The PDK used here is IHP SG13G2 with a modified .lib file: the timing, capacitance and power values were changed, while the .lef, .gds and wire RC files are unchanged. All results below are for the modified .lib, and differ from what the original PDK gives.

==> src/rtl/sos_frame_ctrl.sv <==
// Frame sequencer for the sos_cache 3x3 line buffer: forwards one frame of cells,
// counts returned window_valid pulses and flags completion, count errors and aborts.
module sos_frame_ctrl #(
    parameter int unsigned TOTAL_BIT_WIDTH = 35,
    parameter int unsigned FRAME_W         = 34,
    parameter int unsigned FRAME_H         = 34,
    parameter int unsigned CNT_W           = 11,
    parameter int unsigned DRAIN_CYC       = 4
) (
    input  logic                       aclk,
    input  logic                       arest,
    input  logic                       start,
    input  logic                       abort,
    input  logic                       s_valid,
    output logic                       s_ready,
    input  logic [TOTAL_BIT_WIDTH-1:0] s_data,
    input  logic                       dn_ready,
    output logic                       sos_valid,
    output logic [TOTAL_BIT_WIDTH-1:0] sum_of_squares,
    output logic                       cache_rst_n,
    input  logic                       window_valid,
    output logic                       busy,
    output logic                       frame_done,
    output logic                       win_err,
    output logic                       aborted,
    output logic [CNT_W-1:0]           win_cnt
);

    localparam int unsigned TBW     = TOTAL_BIT_WIDTH;
    localparam int unsigned DRAIN_W = $clog2(DRAIN_CYC + 1);

    localparam logic [CNT_W-1:0]   LAST_CELL  = CNT_W'(FRAME_W * FRAME_H - 1);
    localparam logic [CNT_W-1:0]   WIN_EXP    = CNT_W'((FRAME_W - 2) * (FRAME_H - 2));
    localparam logic [DRAIN_W-1:0] DRAIN_LAST = DRAIN_W'(DRAIN_CYC - 1);

    typedef enum logic [1:0] {
        ST_IDLE,
        ST_RUN,
        ST_DRAIN,
        ST_DONE
    } state_e;

    state_e             state_q, state_d;
    logic [CNT_W-1:0]   cell_cnt_q, cell_cnt_d;
    logic [DRAIN_W-1:0] drain_cnt_q, drain_cnt_d;
    logic [CNT_W-1:0]   win_cnt_q, win_cnt_d;
    logic               win_err_q, win_err_d;
    logic               sos_valid_q, sos_valid_d;
    logic [TBW-1:0]     sos_data_q, sos_data_d;
    logic               frame_done_q, frame_done_d;
    logic               aborted_q, aborted_d;
    logic               busy_q, busy_d;
    logic               crst_n_q, crst_n_d;
    logic               crst_hold_q, crst_hold_d;

    logic               xfer;
    logic               win_hit;
    logic [CNT_W-1:0]   win_cnt_inc;

    assign s_ready     = (state_q == ST_RUN) & dn_ready & crst_n_q;
    assign xfer        = s_valid & s_ready;
    assign win_hit     = window_valid & ((state_q == ST_RUN) | (state_q == ST_DRAIN));
    assign win_cnt_inc = (win_hit && (win_cnt_q != '1)) ? win_cnt_q + CNT_W'(1) : win_cnt_q;

    // Next-state and registered-output logic; abort overrides everything below it.
    always_comb begin
        state_d      = state_q;
        cell_cnt_d   = cell_cnt_q;
        drain_cnt_d  = drain_cnt_q;
        win_cnt_d    = win_cnt_q;
        win_err_d    = win_err_q;
        sos_valid_d  = 1'b0;
        sos_data_d   = sos_data_q;
        frame_done_d = 1'b0;
        aborted_d    = 1'b0;
        crst_n_d     = ~crst_hold_q;
        crst_hold_d  = 1'b0;

        if (xfer) begin
            sos_valid_d = 1'b1;
            sos_data_d  = s_data;
        end

        case (state_q)
            ST_IDLE: begin
                if (start) begin
                    state_d     = ST_RUN;
                    cell_cnt_d  = '0;
                    drain_cnt_d = '0;
                    win_cnt_d   = '0;
                    win_err_d   = 1'b0;
                end
            end
            ST_RUN: begin
                win_cnt_d = win_cnt_inc;
                if (xfer) begin
                    cell_cnt_d = cell_cnt_q + CNT_W'(1);
                    if (cell_cnt_q == LAST_CELL) begin
                        state_d     = ST_DRAIN;
                        drain_cnt_d = '0;
                    end
                end
            end
            ST_DRAIN: begin
                win_cnt_d   = win_cnt_inc;
                drain_cnt_d = drain_cnt_q + DRAIN_W'(1);
                if (drain_cnt_q == DRAIN_LAST) begin
                    state_d      = ST_DONE;
                    win_err_d    = (win_cnt_inc != WIN_EXP);
                    frame_done_d = 1'b1;
                end
            end
            ST_DONE: begin
                state_d = ST_IDLE;
            end
            default: begin
                state_d = ST_IDLE;
            end
        endcase

        // Hold the cache in reset for two cycles so its cell counter realigns.
        if (abort) begin
            state_d      = ST_IDLE;
            win_cnt_d    = '0;
            sos_valid_d  = 1'b0;
            sos_data_d   = sos_data_q;
            frame_done_d = 1'b0;
            aborted_d    = 1'b1;
            crst_n_d     = 1'b0;
            crst_hold_d  = 1'b1;
        end

        busy_d = (state_d != ST_IDLE);
    end

    always_ff @(posedge aclk or posedge arest) begin
        if (arest) begin
            state_q      <= ST_IDLE;
            cell_cnt_q   <= '0;
            drain_cnt_q  <= '0;
            win_cnt_q    <= '0;
            win_err_q    <= 1'b0;
            sos_valid_q  <= 1'b0;
            sos_data_q   <= '0;
            frame_done_q <= 1'b0;
            aborted_q    <= 1'b0;
            busy_q       <= 1'b0;
            crst_n_q     <= 1'b0;
            crst_hold_q  <= 1'b0;
        end else begin
            state_q      <= state_d;
            cell_cnt_q   <= cell_cnt_d;
            drain_cnt_q  <= drain_cnt_d;
            win_cnt_q    <= win_cnt_d;
            win_err_q    <= win_err_d;
            sos_valid_q  <= sos_valid_d;
            sos_data_q   <= sos_data_d;
            frame_done_q <= frame_done_d;
            aborted_q    <= aborted_d;
            busy_q       <= busy_d;
            crst_n_q     <= crst_n_d;
            crst_hold_q  <= crst_hold_d;
        end
    end

    assign sos_valid      = sos_valid_q;
    assign sum_of_squares = sos_data_q;
    assign cache_rst_n    = crst_n_q;
    assign busy           = busy_q;
    assign frame_done     = frame_done_q;
    assign win_err        = win_err_q;
    assign aborted        = aborted_q;
    assign win_cnt        = win_cnt_q;

endmodule

==> config.mk <==
export PLATFORM = ihp-sg13g2
export DESIGN_NAME = sos_frame_ctrl
export DESIGN_NICKNAME = d
export VERILOG_FILES = /design/src/rtl/sos_frame_ctrl.sv
export SDC_FILE = /design/constraint.sdc
export NUM_CORES = 1
export LEC_CHECK = 0
export BUFFER_PORTS_ARGS = -buffer_cell sg13g2_buf_2
export CAP_MARGIN = 20
export CELL_PAD_IN_SITES_DETAIL_PLACEMENT = 1
export CELL_PAD_IN_SITES_GLOBAL_PLACEMENT = 2
export CORE_ASPECT_RATIO = 0.8
export CORE_MARGIN = 25
export CORE_UTILIZATION = 34
export CTS_BUF_LIST = sg13g2_buf_4 sg13g2_buf_8
export CTS_CLUSTER_SIZE = 4
export DETAILED_ROUTE_END_ITERATION = 8
export LIB_FILES = /design/modified/sg13g2_stdcell_typ_1p20V_25C.lib
export PLACE_DENSITY_LB_ADDON = 0.1
export SYNTH_ARGS = -nofsm -noshare
export SYNTH_HDL_FRONTEND = slang
export SYNTH_SLANG_ARGS = --single-unit
==> constraint.sdc <==
create_clock -name aclk -period 2.14 [get_ports aclk]
set_input_delay 0.107 -clock aclk [delete_from_list [all_inputs] [get_ports aclk]]
set_output_delay 0.107 -clock aclk [all_outputs]
set_load 0.005 [all_outputs]
==> ihp-sg13g2_excerpts/config.mk <==
# From ihp-sg13g2/config.mk (excerpt)
# The design's config.mk overrides what is set with ?=.
export DONT_USE_CELLS += \
sg13g2_lgcp_1 \
sg13g2_sighold \
sg13g2_slgcp_1 \
sg13g2_dfrbp_2
export CORE_MARGIN ?= 17.5
export PLACE_DENSITY ?= 0.65
export MIN_ROUTING_LAYER    ?= Metal2
export MAX_ROUTING_LAYER    ?= Metal5
==> ihp-sg13g2_excerpts/tech.lef <==
# From ihp-sg13g2/lef/sg13g2_tech.lef (excerpt)
LAYER Metal2
  TYPE ROUTING ;
  DIRECTION VERTICAL ;
  PITCH 0.48 ;
  WIDTH 0.20 ;
END Metal2
LAYER Metal3
  TYPE ROUTING ;
  DIRECTION HORIZONTAL ;
  PITCH 0.42 ;
  WIDTH 0.20 ;
END Metal3
LAYER Metal4
  TYPE ROUTING ;
  DIRECTION VERTICAL ;
  PITCH 0.48 ;
  WIDTH 0.20 ;
END Metal4
LAYER Metal5
  TYPE ROUTING ;
  DIRECTION HORIZONTAL ;
  PITCH 0.42 ;
  WIDTH 0.20 ;
END Metal5
# From ihp-sg13g2/lef/sg13g2_stdcell.lef (excerpt)
SITE CoreSite
  CLASS CORE ;
  SIZE 0.48 BY 3.78 ;
END CoreSite
==> ihp-sg13g2_excerpts/setRC.tcl <==
# From ihp-sg13g2/setRC.tcl (excerpt)
# Resistance in kohm and capacitance in pF, per um of wire. Final timing uses extracted values instead.
set_layer_rc -layer Metal2 -resistance 2.53519E-03 -capacitance 1.69121E-04
set_layer_rc -layer Metal3 -resistance 1.54329E-03 -capacitance 1.82832E-04
set_layer_rc -layer Metal4 -resistance 6.31424E-04 -capacitance 1.66454E-04
set_layer_rc -layer Metal5 -resistance 6.84051E-04 -capacitance 8.57431E-05
set_wire_rc -signal -resistance 2.07259E-03 -capacitance 1.73072E-04
set_wire_rc -clock -resistance 2.48603E-03 -capacitance 1.44812E-04
==> ihp-sg13g2_excerpts/modified/cells.lib <==
/* Modified .lib (not the original IHP SG13G2 values) */
/* Excerpt of the modified library that the flow read. It holds, for a selection of cell families,
   the type with the most instances after synthesis of run 1. Some cells of the worst setup path
   after synthesis of run 1 are included. Delay tables are given for some arcs of that path, cut to
   the rows and columns near its slews and loads. Where several tables fit an arc's edges, the
   slowest sets its delay; tables that set no delay on this path are left out. The other tables are
   samples, cut to their first index points. Other cells, attributes and tables are omitted. */
/* /design/modified/sg13g2_stdcell_typ_1p20V_25C.lib (modified) */
library (sg13g2_stdcell_typ_1p20V_25C) {
  delay_model : table_lookup;
  capacitive_load_unit (1,pf);
  leakage_power_unit : "1pW";
  time_unit : "1ns";
  voltage_unit : "1V";
  nom_voltage : 1.2;
  power_lut_template (POWER_7x7ds1) {
    variable_1 : input_transition_time;
    variable_2 : total_output_net_capacitance;
  }
  lu_table_template (TIMING_DELAY_7x7ds1) {
    variable_1 : input_net_transition;
    variable_2 : total_output_net_capacitance;
  }
  power_lut_template (passive_POWER_7x1ds1) {
    variable_1 : input_transition_time;
  }
  cell (sg13g2_a21o_1) {
    area : 12.7008;
    cell_leakage_power : 155.13;
    pin (X) {
      direction : "output";
      function : "((A1*A2)+B1)";
      timing () {
        related_pin : "A1";
        timing_sense : positive_unate;
        timing_type : combinational;
        cell_rise (TIMING_DELAY_7x7ds1) {
          index_1 ("0.0186, 0.0966");
          index_2 ("0.001, 0.0234");
          values ( \
            "0.124384, 0.233248", \
            "0.17963, 0.288687" \
          );
        }
      }
    }
    pin (A1) {
      direction : "input";
      capacitance : 0.0032611;
      rise_capacitance : 0.00325198;
      fall_capacitance : 0.00327023;
    }
    pin (A2) {
      direction : "input";
      capacitance : 0.00336881;
      rise_capacitance : 0.00342167;
      fall_capacitance : 0.00331594;
    }
    pin (B1) {
      direction : "input";
      capacitance : 0.00315796;
      rise_capacitance : 0.00323515;
      fall_capacitance : 0.00308077;
    }
  }
  cell (sg13g2_and2_1) {
    area : 9.072;
    cell_leakage_power : 112.84;
    pin (X) {
      direction : "output";
      function : "(A*B)";
      timing () {
        related_pin : "A";
        timing_sense : positive_unate;
        timing_type : combinational;
        cell_rise (TIMING_DELAY_7x7ds1) {
          index_1 ("0.0186, 0.0966");
          index_2 ("0.001, 0.0234");
          values ( \
            "0.0702754, 0.143187", \
            "0.104396, 0.17834" \
          );
        }
      }
    }
    pin (A) {
      direction : "input";
      capacitance : 0.00279682;
      rise_capacitance : 0.00279881;
      fall_capacitance : 0.00279481;
    }
    pin (B) {
      direction : "input";
      capacitance : 0.00278973;
      rise_capacitance : 0.00284845;
      fall_capacitance : 0.00273101;
    }
  }
  cell (sg13g2_buf_1) {
    area : 7.2576;
    cell_leakage_power : 129.071;
    pin (X) {
      direction : "output";
      function : "A";
    }
    pin (A) {
      direction : "input";
      capacitance : 0.00183335;
      rise_capacitance : 0.00185711;
      fall_capacitance : 0.00180958;
    }
  }
  cell (sg13g2_buf_8) {
    area : 23.5872;
    pin (X) {
      direction : "output";
      function : "A";
      timing () {
        related_pin : "A";
        timing_sense : positive_unate;
        timing_type : combinational;
        cell_rise (TIMING_DELAY_7x7ds1) {
          index_1 ("0.0186, 0.0966");
          index_2 ("0.001, 0.1872");
          values ( \
            "0.094421, 0.217522", \
            "0.158317, 0.283405" \
          );
        }
      }
    }
    pin (A) {
      direction : "input";
      capacitance : 0.00693828;
      rise_capacitance : 0.00705417;
      fall_capacitance : 0.0068224;
    }
  }
  cell (sg13g2_dfrbpq_1) {
    area : 48.9888;
    cell_leakage_power : 393.097;
    pin (Q) {
      direction : "output";
      function : "IQ";
      timing () {
        related_pin : "CLK";
        timing_sense : non_unate;
        timing_type : rising_edge;
        cell_rise (TIMING_DELAY_7x7ds1) {
          index_1 ("0.0186, 0.0966");
          index_2 ("0.001, 0.0234, 0.039");
          values ( \
            "0.217274, 0.307963, 0.368172", \
            "0.269497, 0.360986, 0.421356" \
          );
        }
      }
    }
    pin (CLK) {
      direction : "input";
      capacitance : 0.00282507;
      rise_capacitance : 0.00302874;
      fall_capacitance : 0.00258746;
      internal_power () {
        rise_power (passive_POWER_7x1ds1) {
          index_1 ("0.0186, 0.0966");
          values ( \
            "0.0165702, 0.0159907" \
          );
        }
      }
    }
    pin (D) {
      direction : "input";
      capacitance : 0.00144801;
      rise_capacitance : 0.00143772;
      fall_capacitance : 0.00145831;
    }
    pin (RESET_B) {
      direction : "input";
      capacitance : 0.00518839;
      rise_capacitance : 0.00519852;
      fall_capacitance : 0.00517995;
    }
    ff (IQ,IQN) {
      clear : "RESET_B'";
      clocked_on : "CLK";
      next_state : "D";
    }
  }
  cell (sg13g2_inv_1) {
    area : 5.4432;
    cell_leakage_power : 85.0543;
    pin (Y) {
      direction : "output";
      function : "!(A)";
      timing () {
        related_pin : "A";
        timing_sense : negative_unate;
        timing_type : combinational;
        cell_rise (TIMING_DELAY_7x7ds1) {
          index_1 ("0.0186, 0.0966");
          index_2 ("0.001, 0.0234");
          values ( \
            "0.0228268, 0.0942356", \
            "0.0442151, 0.141391" \
          );
        }
      }
    }
    pin (A) {
      direction : "input";
      capacitance : 0.00275275;
      rise_capacitance : 0.00280243;
      fall_capacitance : 0.00270308;
    }
  }
  cell (sg13g2_mux2_1) {
    area : 18.144;
    cell_leakage_power : 347.338;
    pin (X) {
      direction : "output";
      function : "(!S*A0)+(S*A1)";
      timing () {
        related_pin : "A0";
        timing_sense : positive_unate;
        timing_type : combinational;
        cell_rise (TIMING_DELAY_7x7ds1) {
          index_1 ("0.0186, 0.0966, 0.174");
          index_2 ("0.001, 0.0234, 0.039");
          values ( \
            "0.104979, 0.198819, 0.257803", \
            "0.152169, 0.246451, 0.305563", \
            "0.184282, 0.27975, 0.339052" \
          );
        }
      }
      internal_power () {
        related_pin : "S";
        rise_power (POWER_7x7ds1) {
          index_1 ("0.0186, 0.0966, 0.174");
          index_2 ("0.001, 0.0234, 0.039");
          values ( \
            "0.0130705, 0.0136186, 0.0136582", \
            "0.012939, 0.0134593, 0.0135434", \
            "0.0128941, 0.0133124, 0.0134011" \
          );
        }
      }
    }
    pin (A0) {
      direction : "input";
      capacitance : 0.00283616;
      rise_capacitance : 0.00287947;
      fall_capacitance : 0.00279284;
    }
    pin (A1) {
      direction : "input";
      capacitance : 0.0029423;
      rise_capacitance : 0.00298544;
      fall_capacitance : 0.00289917;
    }
    pin (S) {
      direction : "input";
      capacitance : 0.00515132;
      rise_capacitance : 0.00519852;
      fall_capacitance : 0.00510411;
    }
  }
  cell (sg13g2_nand2_1) {
    area : 7.2576;
    cell_leakage_power : 73.121;
    pin (Y) {
      direction : "output";
      function : "!(A*B)";
      internal_power () {
        related_pin : "B";
        rise_power (POWER_7x7ds1) {
          index_1 ("0.0186, 0.0966, 0.174");
          index_2 ("0.001, 0.0234, 0.039");
          values ( \
            "0.00264705, 0.00284726, 0.00281376", \
            "0.00244003, 0.00266253, 0.00266958", \
            "0.00259791, 0.00257885, 0.0026292" \
          );
        }
      }
    }
    pin (A) {
      direction : "input";
      capacitance : 0.0031168;
      rise_capacitance : 0.00316185;
      fall_capacitance : 0.00307176;
    }
    pin (B) {
      direction : "input";
      capacitance : 0.00321637;
      rise_capacitance : 0.00334371;
      fall_capacitance : 0.00308902;
    }
  }
  cell (sg13g2_nand4_1) {
    area : 10.8864;
    pin (Y) {
      direction : "output";
      function : "!(A*B*C*D)";
      timing () {
        related_pin : "D";
        timing_sense : negative_unate;
        timing_type : combinational;
        cell_fall (TIMING_DELAY_7x7ds1) {
          index_1 ("0.3294, 0.6408");
          index_2 ("0.001, 0.0234");
          values ( \
            "0.167739, 0.389417", \
            "0.206397, 0.464615" \
          );
        }
      }
    }
    pin (A) {
      direction : "input";
      capacitance : 0.00310071;
      rise_capacitance : 0.00313467;
      fall_capacitance : 0.00306675;
    }
    pin (B) {
      direction : "input";
      capacitance : 0.00325117;
      rise_capacitance : 0.00335554;
      fall_capacitance : 0.00314679;
    }
    pin (C) {
      direction : "input";
      capacitance : 0.0032714;
      rise_capacitance : 0.00338949;
      fall_capacitance : 0.0031533;
    }
    pin (D) {
      direction : "input";
      capacitance : 0.00323929;
      rise_capacitance : 0.00337097;
      fall_capacitance : 0.00310761;
    }
  }
  cell (sg13g2_nor2_1) {
    area : 7.2576;
    cell_leakage_power : 115.264;
    pin (Y) {
      direction : "output";
      function : "!(A+B)";
    }
    pin (A) {
      direction : "input";
      capacitance : 0.00325353;
      rise_capacitance : 0.00322303;
      fall_capacitance : 0.00328402;
    }
    pin (B) {
      direction : "input";
      capacitance : 0.00312339;
      rise_capacitance : 0.00320226;
      fall_capacitance : 0.00304451;
    }
  }
  cell (sg13g2_nor3_2) {
    area : 16.3296;
    pin (Y) {
      direction : "output";
      function : "!(A+B+C)";
      timing () {
        related_pin : "B";
        timing_sense : negative_unate;
        timing_type : combinational;
        cell_rise (TIMING_DELAY_7x7ds1) {
          index_1 ("0.174, 0.3294");
          index_2 ("0.001, 0.0468");
          values ( \
            "0.108995, 0.340909", \
            "0.127908, 0.39341" \
          );
        }
      }
    }
    pin (A) {
      direction : "input";
      capacitance : 0.00616287;
      rise_capacitance : 0.00609248;
      fall_capacitance : 0.00623325;
    }
    pin (B) {
      direction : "input";
      capacitance : 0.00615443;
      rise_capacitance : 0.00615266;
      fall_capacitance : 0.00615618;
    }
    pin (C) {
      direction : "input";
      capacitance : 0.00596188;
      rise_capacitance : 0.00614517;
      fall_capacitance : 0.00577858;
    }
  }
  cell (sg13g2_o21ai_1) {
    area : 9.072;
    cell_leakage_power : 164.632;
    pin (Y) {
      direction : "output";
      function : "!((A1+A2)*B1)";
      timing () {
        related_pin : "A1";
        timing_sense : negative_unate;
        timing_type : combinational;
        cell_fall (TIMING_DELAY_7x7ds1) {
          index_1 ("0.0966, 0.174, 0.3294");
          index_2 ("0.001, 0.0234");
          values ( \
            "0.116407, 0.280722", \
            "0.142919, 0.328014", \
            "0.177237, 0.404733" \
          );
        }
      }
    }
    pin (A1) {
      direction : "input";
      capacitance : 0.0032704;
      rise_capacitance : 0.00336025;
      fall_capacitance : 0.00318055;
    }
    pin (A2) {
      direction : "input";
      capacitance : 0.00324038;
      rise_capacitance : 0.00342171;
      fall_capacitance : 0.00305905;
    }
    pin (B1) {
      direction : "input";
      capacitance : 0.00311334;
      rise_capacitance : 0.00320063;
      fall_capacitance : 0.00302605;
    }
  }
  cell (sg13g2_or4_1) {
    area : 14.5152;
    cell_leakage_power : 174.994;
    pin (X) {
      direction : "output";
      function : "(A+B+C+D)";
      timing () {
        related_pin : "B";
        timing_sense : positive_unate;
        timing_type : combinational;
        cell_fall (TIMING_DELAY_7x7ds1) {
          index_1 ("0.0186, 0.0966");
          index_2 ("0.001, 0.0234");
          values ( \
            "0.226656, 0.335322", \
            "0.259814, 0.368676" \
          );
        }
      }
    }
    pin (A) {
      direction : "input";
      capacitance : 0.00217379;
      rise_capacitance : 0.00218486;
      fall_capacitance : 0.00216273;
    }
    pin (B) {
      direction : "input";
      capacitance : 0.00209761;
      rise_capacitance : 0.00212709;
      fall_capacitance : 0.00206813;
    }
    pin (C) {
      direction : "input";
      capacitance : 0.00207009;
      rise_capacitance : 0.00211291;
      fall_capacitance : 0.00202727;
    }
    pin (D) {
      direction : "input";
      capacitance : 0.00200112;
      rise_capacitance : 0.00208872;
      fall_capacitance : 0.00191353;
    }
  }
  cell (sg13g2_xor2_1) {
    area : 14.5152;
    cell_leakage_power : 182.969;
    pin (X) {
      direction : "output";
      function : "(A^B)";
      timing () {
        related_pin : "A";
        timing_sense : positive_unate;
        timing_type : combinational;
        when : "!B";
        cell_rise (TIMING_DELAY_7x7ds1) {
          index_1 ("0.0186, 0.0966");
          index_2 ("0.001, 0.0234");
          values ( \
            "0.141516, 0.405111", \
            "0.214143, 0.476403" \
          );
        }
      }
    }
    pin (A) {
      direction : "input";
      capacitance : 0.00700923;
      rise_capacitance : 0.00709265;
      fall_capacitance : 0.00692579;
    }
    pin (B) {
      direction : "input";
      capacitance : 0.00626544;
      rise_capacitance : 0.00636446;
      fall_capacitance : 0.00616643;
    }
  }
}
Results with the modified .lib:
# Use of the excerpt's cells after synthesis of run 1

Instances and area:

| cell type        | count | area of all instances (um^2) |
|---|---|---|
| dfrbpq_1         | 68    | 3331.2 |
| mux2_1           | 38    | 689.5 |
| nand2_1          | 22    | 159.7 |
| nor2_1           | 20    | 145.2 |
| o21ai_1          | 17    | 154.2 |
| inv_1            | 9     | 49.0 |
| a21o_1           | 8     | 101.6 |
| nand4_1          | 8     | 87.1 |
| buf_1            | 8     | 58.1 |
| xor2_1           | 6     | 87.1 |
| nor3_2           | 3     | 49.0 |
| buf_8            | 2     | 47.2 |
| or4_1            | 2     | 29.0 |
| and2_1           | 2     | 18.1 |
| other types (15) | 70    | 720.2 |
| all cells        | 283   | 5726.1 |

# Slew, load and delay along the worst setup path after synthesis of run 1

OpenSTA, ideal clock, no wires.

Path kind: register to register
Launch clock arrival: 0.0000 ns

Arcs:

| cell type | arc      | edge in and out | slew at the input (ns) | fanout | output load (pF) | cell delay (ns) |
|---|---|---|---|---|---|---|
| dfrbpq_1  | CLK to Q | rise to rise    | 0.0000                 | 1      | 0.0070           | 0.2293 |
| buf_8     | A to X   | rise to rise    | 0.0562                 | 10     | 0.0386           | 0.1502 |
| xor2_1    | A to X   | rise to rise    | 0.0576                 | 5      | 0.0169           | 0.3648 |
| nand4_1   | D to Y   | rise to fall    | 0.3296                 | 5      | 0.0221           | 0.3762 |
| nor3_2    | B to Y   | fall to rise    | 0.3140                 | 3      | 0.0095           | 0.1748 |
| o21ai_1   | A1 to Y  | rise to fall    | 0.1353                 | 1      | 0.0021           | 0.1380 |
| or4_1     | B to X   | fall to fall    | 0.0727                 | 1      | 0.0015           | 0.2519 |

Data arrival time: 1.6852 ns
Data required time: 1.9628 ns
Slack: 0.2776 ns

Results with the modified .lib:
==> results.json, run 1 <==
{
  "outcome": "finished with violations",
  "failed_checks": "fanout limit",
  "place_hpwl_um": 10270,
  "drt-initial-drc-count": 119,
  "critPathArrivalTime_ps": 2100,
  "io_buffers": 94,
  "ios": 95,
  "max-vdd-ir-drop_mv": 6.112,
  "routedWlPerCell_um": 28.54,
  "max_cap_viol_count": 0,
  "hold_path_depth": 2,
  "via_per_inst": 5.581,
  "swShare_pct": 10.72,
  "critical_path_required_ps": 2350,
  "worstMarginPinSlew_ps": 538.3,
  "mostFrequentLayoutCells": "100 x buf_2, 67 x dfrbpq_1, 38 x mux2_1, 34 x dlygate4sd3_1, 33 x buf_1",
  "drc_errors": 0,
  "rsz0062_at_grt": "false",
  "layout_commonest_cell": "buf_2",
  "place_inst": 400,
  "grt_pass1_vias": 2990,
  "crit_start": "state_q[1]",
  "die_w_um": 195.1,
  "synthDistinctLibCells": 29,
  "power.density_mw_per_mm2": 613.0,
  "worstSetupPathType": "reg -> reg",
  "ant_nets": 0,
  "cts.sinks": 68,
  "antenna_found_initial": 0,
  "pwr-share-seq_pct": 59.0,
  "grt_usage_pct": 5.499,
  "die_h_um": 166.1,
  "antenna_cells": 0,
  "ys_ff_latch": 68,
  "finalSetupViolCount": 0,
  "syn_avg_cell_area_um2": 20.23,
  "cts_tree": "built",
  "dp_worst_setup_slack_ps": 177.1,
  "synth_cells": 283,
  "holdWs_ps": 31.46,
  "p_comb_share_pct": 8.3,
  "yosys_warnings": 1,
  "wl_metal2_um": 6368,
  "power_leakage_nw": 810.8,
  "core_area_mm2": 0.01638,
  "finClkSkew_ps": 7.417,
  "r2r_cells": 6,
  "cts_inserted_buffers": 17,
  "netSwitchingPower_mw": 0.5175,
  "worst_hold_path_type": "in -> reg",
  "total_power_mw": 4.827,
  "worst_r2r_startpoint": "state_q[1]",
  "die_area_mm2": 0.03240,
  "maxSlewHeadroom_pct": 78.53,
  "fmax_mhz": 530.0,
  "finalNonFillerCells": 465,
  "fin_nets": 497,
  "wl_metal4_um": 57,
  "drv_fanout": 1,
  "setup_slack_ps": 253.2,
  "routed_wirelength_um": 13270,
  "wl_metal3_um": 6845,
  "startpoint_type": "flip-flop",
  "slew_viol_final": 0,
  "gp_congestion": 0.5602,
  "vias": 2595,
  "layout_worst_path_cycle_share_pct": 88.17,
  "hold_viol_final": 0,
  "area_delta_synth_final_pct": 37.52,
  "tns_ps": 0,
  "row_count": 30,
  "drtPass1Iterations": 4,
  "crit_path_end_kind": "flip-flop",
  "syn_nets": 325,
  "grt_max_degree": 17,
  "drive_gt1_share_pct": 29.03,
  "taps": 0,
  "clockBufferDepth": 2,
  "power.share.clock_pct": 32.7,
  "netlist_area_mm2": 0.005726,
  "fin_crit_ps": 1887,
  "cts_root_buf": "buf_8",
  "htreeDepth": 4,
  "grt_pass1_wl_um": 20160,
  "p_int_mw": 4.309,
  "hold_start": "s_data[30]",
  "clkLatencyLatePin_ps": 380,
  "crit_fanout": 8,
  "initial_utilization_pct": 34.95,
  "clk_pin_slew_worst_paths_ps": 50,
  "synth-main-ff-cell": "dfrbpq_1",
  "overflow": 0,
  "ys_seq_area_share_pct": 58.18
}
==> registers in the layout, indices dropped and copies added (netlist names) <==
signal	flops
sum_of_squares	35
cell_cnt_q	11
win_cnt	11
drain_cnt_q	3
state_q	2
busy	1
cache_rst_n	1
crst_hold_q	1
frame_done	1
sos_valid	1
win_err	1
==> power groups by stage <==
stage                     registers (mW)  logic (mW)  clock network [mW]
after CTS                           2.85       0.400                1.61
after detailed placement            2.89       0.351                   0
after global placement              2.89       0.346                   0
after global routing                2.86       0.431                1.66
after floorplan                     2.89       0.137                   0
final                               2.85       0.400                1.58
==> cell type report <==
cell class / instances / area (um2)
clock buffers: 29 / 575.2
fillers: 1072 / 8510
inverters: 9 / 48.99
multi-input cells: 191 / 2201
flip-flops and latches: 68 / 3333
repair buffers: 168 / 1716
==> Yosys cell counts, drive strengths merged, types with 6 or more instances <==
cell     n  area (um2)
dfrbpq  68        3331
xor2     6       87.09
mux2    38       689.5
a21o     8       101.6
buf     15       150.6
nand2b  11       99.79
nand3    7       63.50
nor3    11       121.6
nor2    20       145.2
a21oi    7       63.50
nand2   22       159.7
nor4    10       108.9
inv      9       48.99
o21ai   17       154.2
nand4    8       87.09
==> through the flow <==
stage	util (%)	area, um2
CTS	47.59	7796
finish	48.06	7875
global route	48.06	7875
detailed placement	40.99	6715
global placement	40.99	6715
floorplan	-	5726
==> cell families (layout without fill, tap and decap cells) <==
kind of cell,Yosys count,count (layout),share of synthesized area [%]
and+or+nand+nor,105,105,16.86
DFF,68,68,58.18
muxes,38,38,12.04
AOI/OAI and AO/OA,37,37,6.652
buffers and inverters,24,206,3.485
xor gates and xnor gates,11,11,2.788
==> layer usage <==
metal   vias up  share of wire [%]  GRT usage [%]
Metal5        -                  0              0
Metal4        0               0.43              0
Metal3       16                 52          10.32
Metal2     1172                 48          11.78
Metal1     1407                  -              -
==> path summary, 6_finish.rpt <==
path,end,slack (ps)
setup / recovery,win_err,250
hold / removal,sum_of_squares[30],30
setup reg to reg,win_err,250
hold reg to reg,cache_rst_n,340
max in group asynchronous,sum_of_squares[6],1150
min in group asynchronous,sum_of_squares[22],230
==> worst max-delay path: stages (launching register included) <==
cell and delay (ps):
dfrbpq_1 330, buf_1 290, nand2b_1 210, or3_1 360, a21o_1 240, o21ai_1 140
or4_1 150
==> timing repair <==
| action | CTS | global route |
|---|---|---|
| hold endpoints to repair | 31 | 3 |
| resized for setup | 0 | 3 |
| setup buffers | 0 | 2 |
| setup endpoints to repair | 0 | 11 |
| hold buffers | 31 | 3 |
(Power assumes the default switching activity.)
==> run 2, diff against run 1 <==
--- a/config.mk
+++ b/config.mk
@@ -16,6 +16,7 @@
 export CTS_CLUSTER_SIZE = 4
 export DETAILED_ROUTE_END_ITERATION = 8
 export LIB_FILES = /design/modified/sg13g2_stdcell_typ_1p20V_25C.lib
+export MAX_ROUTING_LAYER = Metal4
 export PLACE_DENSITY_LB_ADDON = 0.1
 export SYNTH_ARGS = -nofsm -noshare
 export SYNTH_HDL_FRONTEND = slang
Results with the modified .lib:
==> results.json, run 2 (same netlist as run 1, synthesis figures left out) <==
{
  "hold_viol_final": 0,
  "cts_inserted_buffers": 17,
  "layout_worst_path_cycle_share_pct": 88.01,
  "layout_commonest_cell": "buf_2",
  "cts_root_buf": "buf_8",
  "drive_gt1_share_pct": 29.03,
  "cts.sinks": 68,
  "worstSetupPathType": "reg -> reg",
  "worst_hold_path_type": "in -> reg",
  "antenna_cells": 0,
  "tns_ps": 0,
  "crit_path_end_kind": "flip-flop",
  "core_area_mm2": 0.01638,
  "p_int_mw": 4.309,
  "critPathSlowestCell": "or3_1",
  "worstMarginPinSlew_ps": 543.7,
  "max-vdd-ir-drop_mv": 6.039,
  "fmax_mhz": 531.0,
  "clkLatencyLatePin_ps": 380,
  "pwr-share-seq_pct": 59.0,
  "p_comb_share_pct": 8.3,
  "htreeDepth": 4,
  "outcome": "finished with violations",
  "cp_num_buf_inv": 1,
  "grt_usage_pct": 7.622,
  "maxSlewHeadroom_pct": 78.32,
  "power.density_mw_per_mm2": 613.2,
  "via_per_inst": 5.563,
  "cts_tree": "built",
  "crit_chain": "buf_1, nand2b_1, or3_1, a21o_1, o21ai_1, or4_1",
  "max_stage_delay_ps": 360,
  "die_h_um": 166.1,
  "slew_viol_final": 0,
  "routedWlPerCell_um": 28.47,
  "max_cap_viol_count": 0,
  "swShare_pct": 10.75,
  "place_hpwl_um": 10270,
  "finalSetupViolCount": 0,
  "cp_top_family": "simple AND/OR/NAND/NOR gates",
  "initial_utilization_pct": 34.95,
  "startpoint_type": "flip-flop",
  "grt_max_degree": 17,
  "drtPass1Iterations": 4,
  "mostFrequentLayoutCells": "100 x buf_2, 67 x dfrbpq_1, 38 x mux2_1, 34 x dlygate4sd3_1, 33 x buf_1",
  "largest_register_ffs": 35,
  "taps": 0,
  "power.share.clock_pct": 32.7,
  "fin_crit_ps": 1883,
  "drv_fanout": 1,
  "top_usage_layer": "Metal2",
  "grt_pass1_vias": 3006,
  "failed_checks": "fanout limit",
  "critical_path_required_ps": 2350,
  "drt-initial-drc-count": 135,
  "total_power_mw": 4.829,
  "ant_nets": 0,
  "vias": 2587,
  "r2r_setup_slack_ps": 260,
  "grt_pass1_wl_um": 20200,
  "clockBufferDepth": 2,
  "netSwitchingPower_mw": 0.5192,
  "area_delta_synth_final_pct": 37.52,
  "clk_pin_slew_worst_paths_ps": 50,
  "crit_fanout": 8,
  "die_area_mm2": 0.03240,
  "finClkSkew_ps": 8.125,
  "fin_nets": 497,
  "rsz0062_at_grt": "false",
  "critPathArrivalTime_ps": 2100,
  "drc_errors": 0,
  "gp_congestion": 0.6984,
  "holdWs_ps": 31.86,
  "antenna_found_initial": 0,
  "power_leakage_nw": 810.8,
  "ios": 95,
  "io_buffers": 94,
  "use_metal3_pct": 10.33,
  "metal2_usage_pct": 11.78,
  "die_w_um": 195.1,
  "overflow": 0,
  "routed_wirelength_um": 13240,
  "metal4_usage_pct": 0,
  "row_count": 30
}
[run 2: cell counts in the layout (fill, tap and decap cells not counted)]
Identical to the previous run, type by type.
[run 2: area by class of cell]
type | instances | area, um2
fill | 1072 | 8510
sequential | 68 | 3333
multi-input combinational | 191 | 2201
timing repair buffer | 168 | 1716
clock buffer | 29 | 575.2
inverter | 9 | 48.99
[run 2: power groups by stage]
stage,clock [mW],sequential [mW],combinational [mW]
floorplan,0,2.89,0.137
global placement,0,2.89,0.346
detailed placement,0,2.89,0.351
CTS,1.61,2.85,0.400
global route,1.66,2.86,0.431
finish,1.58,2.85,0.400
[run 2: layer usage]
layer | share of wire [%] | wire [um]
Metal2 | 48 | 6351
Metal5 | 0 | 0
Metal3 | 52 | 6875
Metal4 | 0.076 | 10
[run 2: worst reg2reg max path, stage delays in order, from the launching register on]
cell and delay [ps]:
dfrbpq_1 330, buf_1 290, nand2b_1 210, or3_1 360, a21o_1 240, o21ai_1 140
or4_1 150
[run 2: through the flow]
step	utilization [%]	cells	worst slack, ps	area (um2)
4_1_cts	47.59	460	123.3	7796
6_report	48.06	465	256.6	7875
2_1_floorplan	-	283	277.6	5726
3_5_place_dp	40.99	400	177.1	6715
5_1_grt	48.06	465	99.84	7875
3_3_place_gp	40.99	400	205.3	6715
[run 2: path summary, 6_finish.rpt]
kind                                  start            endpoint  cells past startpoint
worst min-delay path             s_data[30]  sum_of_squares[30]                      2
worst max-delay path             state_q[1]             win_err                      6
min in group asynchronous             arest  sum_of_squares[22]                      2
max in group asynchronous             arest      cell_cnt_q[10]                      4
worst min register to register  crst_hold_q         cache_rst_n                      1
worst max register to register   state_q[1]             win_err                      6
[run 2: what timing repair did]
action	4_1_cts	5_1_grt
gates resized for setup	0	3
endpoints found under the setup margin	0	11
hold endpoints to repair	31	3
setup buffers	0	2
hold buffers	31	3
==> run 3, diff against run 2 <==
--- a/config.mk
+++ b/config.mk
@@ -5,7 +5,7 @@
 export SDC_FILE = /design/constraint.sdc
 export NUM_CORES = 1
 export LEC_CHECK = 0
-export BUFFER_PORTS_ARGS = -buffer_cell sg13g2_buf_2
+export BUFFER_PORTS_ARGS = -buffer_cell sg13g2_buf_4
 export CAP_MARGIN = 20
 export CELL_PAD_IN_SITES_DETAIL_PLACEMENT = 1
 export CELL_PAD_IN_SITES_GLOBAL_PLACEMENT = 2
Results with the modified .lib:
==> results.json, run 3 (same netlist as run 1, synthesis figures left out) <==
{
  "drtPass1Iterations": 4,
  "row_count": 30,
  "drc_errors": 0,
  "overflow": 0,
  "htreeDepth": 4,
  "cts_root_buf": "buf_8",
  "finalSetupViolCount": 0,
  "ios": 95,
  "slew_viol_final": 0,
  "multi_input_area_mm2": 0.002199,
  "gp_congestion": 0.7080,
  "fin_crit_ps": 1982,
  "cts_tree": "built",
  "tns_ps": 0,
  "die_h_um": 166.1,
  "max-vdd-ir-drop_mv": 5.778,
  "max_cap_viol_count": 0,
  "ff_latch_area_mm2": 0.003331,
  "fin_nets": 499,
  "worst_hold_path_type": "in -> reg",
  "outcome": "finished with violations",
  "antenna_cells": 0,
  "drive_gt1_share_pct": 28.27,
  "r2r_setup_slack_ps": 160,
  "worstMarginPinSlew_ps": 543.4,
  "r2r_cells": 6,
  "max_stage_delay_ps": 380,
  "mostFrequentLayoutCells": "106 x buf_4, 68 x dfrbpq_1, 38 x mux2_1, 36 x buf_1, 35 x dlygate4sd3_1",
  "cp_num_cells": 6,
  "io_buffers": 94,
  "die_area_mm2": 0.03240,
  "grt_max_degree": 17,
  "layout_worst_path_cycle_share_pct": 92.62,
  "clk_pin_slew_worst_paths_ps": 50,
  "hold_path_depth": 4,
  "critical_path_required_ps": 2360,
  "critPathArrivalTime_ps": 2200,
  "antenna_found_initial": 0,
  "worstSetupPathType": "reg -> reg",
  "routed_wirelength_um": 14010,
  "hold_viol_final": 0,
  "cts_inserted_buffers": 17,
  "via_per_inst": 5.717,
  "die_w_um": 195.1,
  "crit_chain": "xor2_1, buf_1, nand2b_1, o21ai_1, a221oi_1, or4_1",
  "ant_nets": 0,
  "cts.sinks": 68,
  "vias": 2670,
  "grt_pass1_wl_um": 21430,
  "core_area_mm2": 0.01638,
  "clkLatencyLatePin_ps": 380,
  "dpl_cell_area_mm2": 0.007243,
  "failed_checks": "fanout limit",
  "startpoint_type": "flip-flop",
  "crit_fanout": 8,
  "grt_usage_pct": 8.088,
  "area_delta_synth_final_pct": 46.64,
  "layout_commonest_cell": "buf_4",
  "cts_setup_buffers": 0,
  "finClkSkew_ps": 7.331,
  "cp_top_family": "simple AND/OR/NAND/NOR gates",
  "fmax_mhz": 504.5,
  "crit_path_end_kind": "flip-flop",
  "rsz0062_at_grt": "false",
  "final_area_mm2": 0.008397,
  "taps": 0,
  "critPathSlowestCell": "dfrbpq_1",
  "largest_register_ffs": 35,
  "power_leakage_nw": 775.9,
  "fin_util_pct": 51.25,
  "grt_pass1_vias": 3025,
  "clockBufferDepth": 2,
  "initial_utilization_pct": 34.95,
  "power.density_mw_per_mm2": 589.7,
  "fillers": 1040,
  "routedWlPerCell_um": 30.00,
  "maxSlewHeadroom_pct": 78.33,
  "drv_fanout": 1,
  "cp_num_buf_inv": 1,
  "place_hpwl_um": 10630,
  "drt-initial-drc-count": 91
}
## run 3: changes by cell type in the layout (fill, tap and decap cells not counted), sizes merged
| cell | change |
|---|---|
| buf | +1 |
| dlygate4sd3 | +1 |
## run 3: cell type report
class                           instances  area share (%)
Inverter                                9          0.5834
Clock buffer                           29           6.850
Multi-Input combinational cell        191           26.19
Sequential cell                        68           39.67
Timing Repair Buffer                  170           26.71
## run 3: repair_timing
action,in CTS,in global routing
hold endpoints to repair,32,3
gates resized for setup,0,3
endpoints found under the setup margin,0,15
hold buffers,32,3
## run 3: worst paths after layout
path,endpoint,start
max,win_err,state_q[0]
max in group asynchronous,cell_cnt_q[2],arest
min,win_cnt[9],abort
max reg2reg,win_err,state_q[0]
min reg2reg,cache_rst_n,crst_hold_q
min in group asynchronous,sum_of_squares[27],arest
## run 3: worst min-delay path: stages
cell	delay (ps)
buf_4	150
nor2_2	110
nand4_1	80
o21ai_1	70
## run 3: stage by stage
step | hold WS, ps | std cells | setup WS, ps | power (mW)
2_1_floorplan | 151.8 | 283 | 277.6 | 3.029
3_3_place_gp | 319.5 | 403 | 166.8 | 3.347
3_5_place_dp | 324.8 | 403 | 122.6 | 3.352
6_report | 191.2 | 467 | 157.9 | 4.952
5_1_grt | 188.6 | 467 | 4.214 | 5.078
4_1_cts | 0.4867 | 464 | 105.7 | 4.977
## run 3: power by group
| part | switching (mW) | internal [mW] |
|---|---|---|
| Clock | 0.364 | 1.22 |
| Sequential | 0.0481 | 2.81 |
| Combinational | 0.124 | 0.387 |
| Total | 0.537 | 4.41 |
## run 3: layer usage
layer / wire, um / vias up / GRT usage, % / part of all wire [%]
Metal2: 6832 / 1247 / 13.08 / 49
Metal4: 85 / 0 / 0 / 0.61
Metal5: 0 / - / - / 0
Metal3: 7094 / 14 / 10.50 / 51
Metal1: - / 1409 / - / -
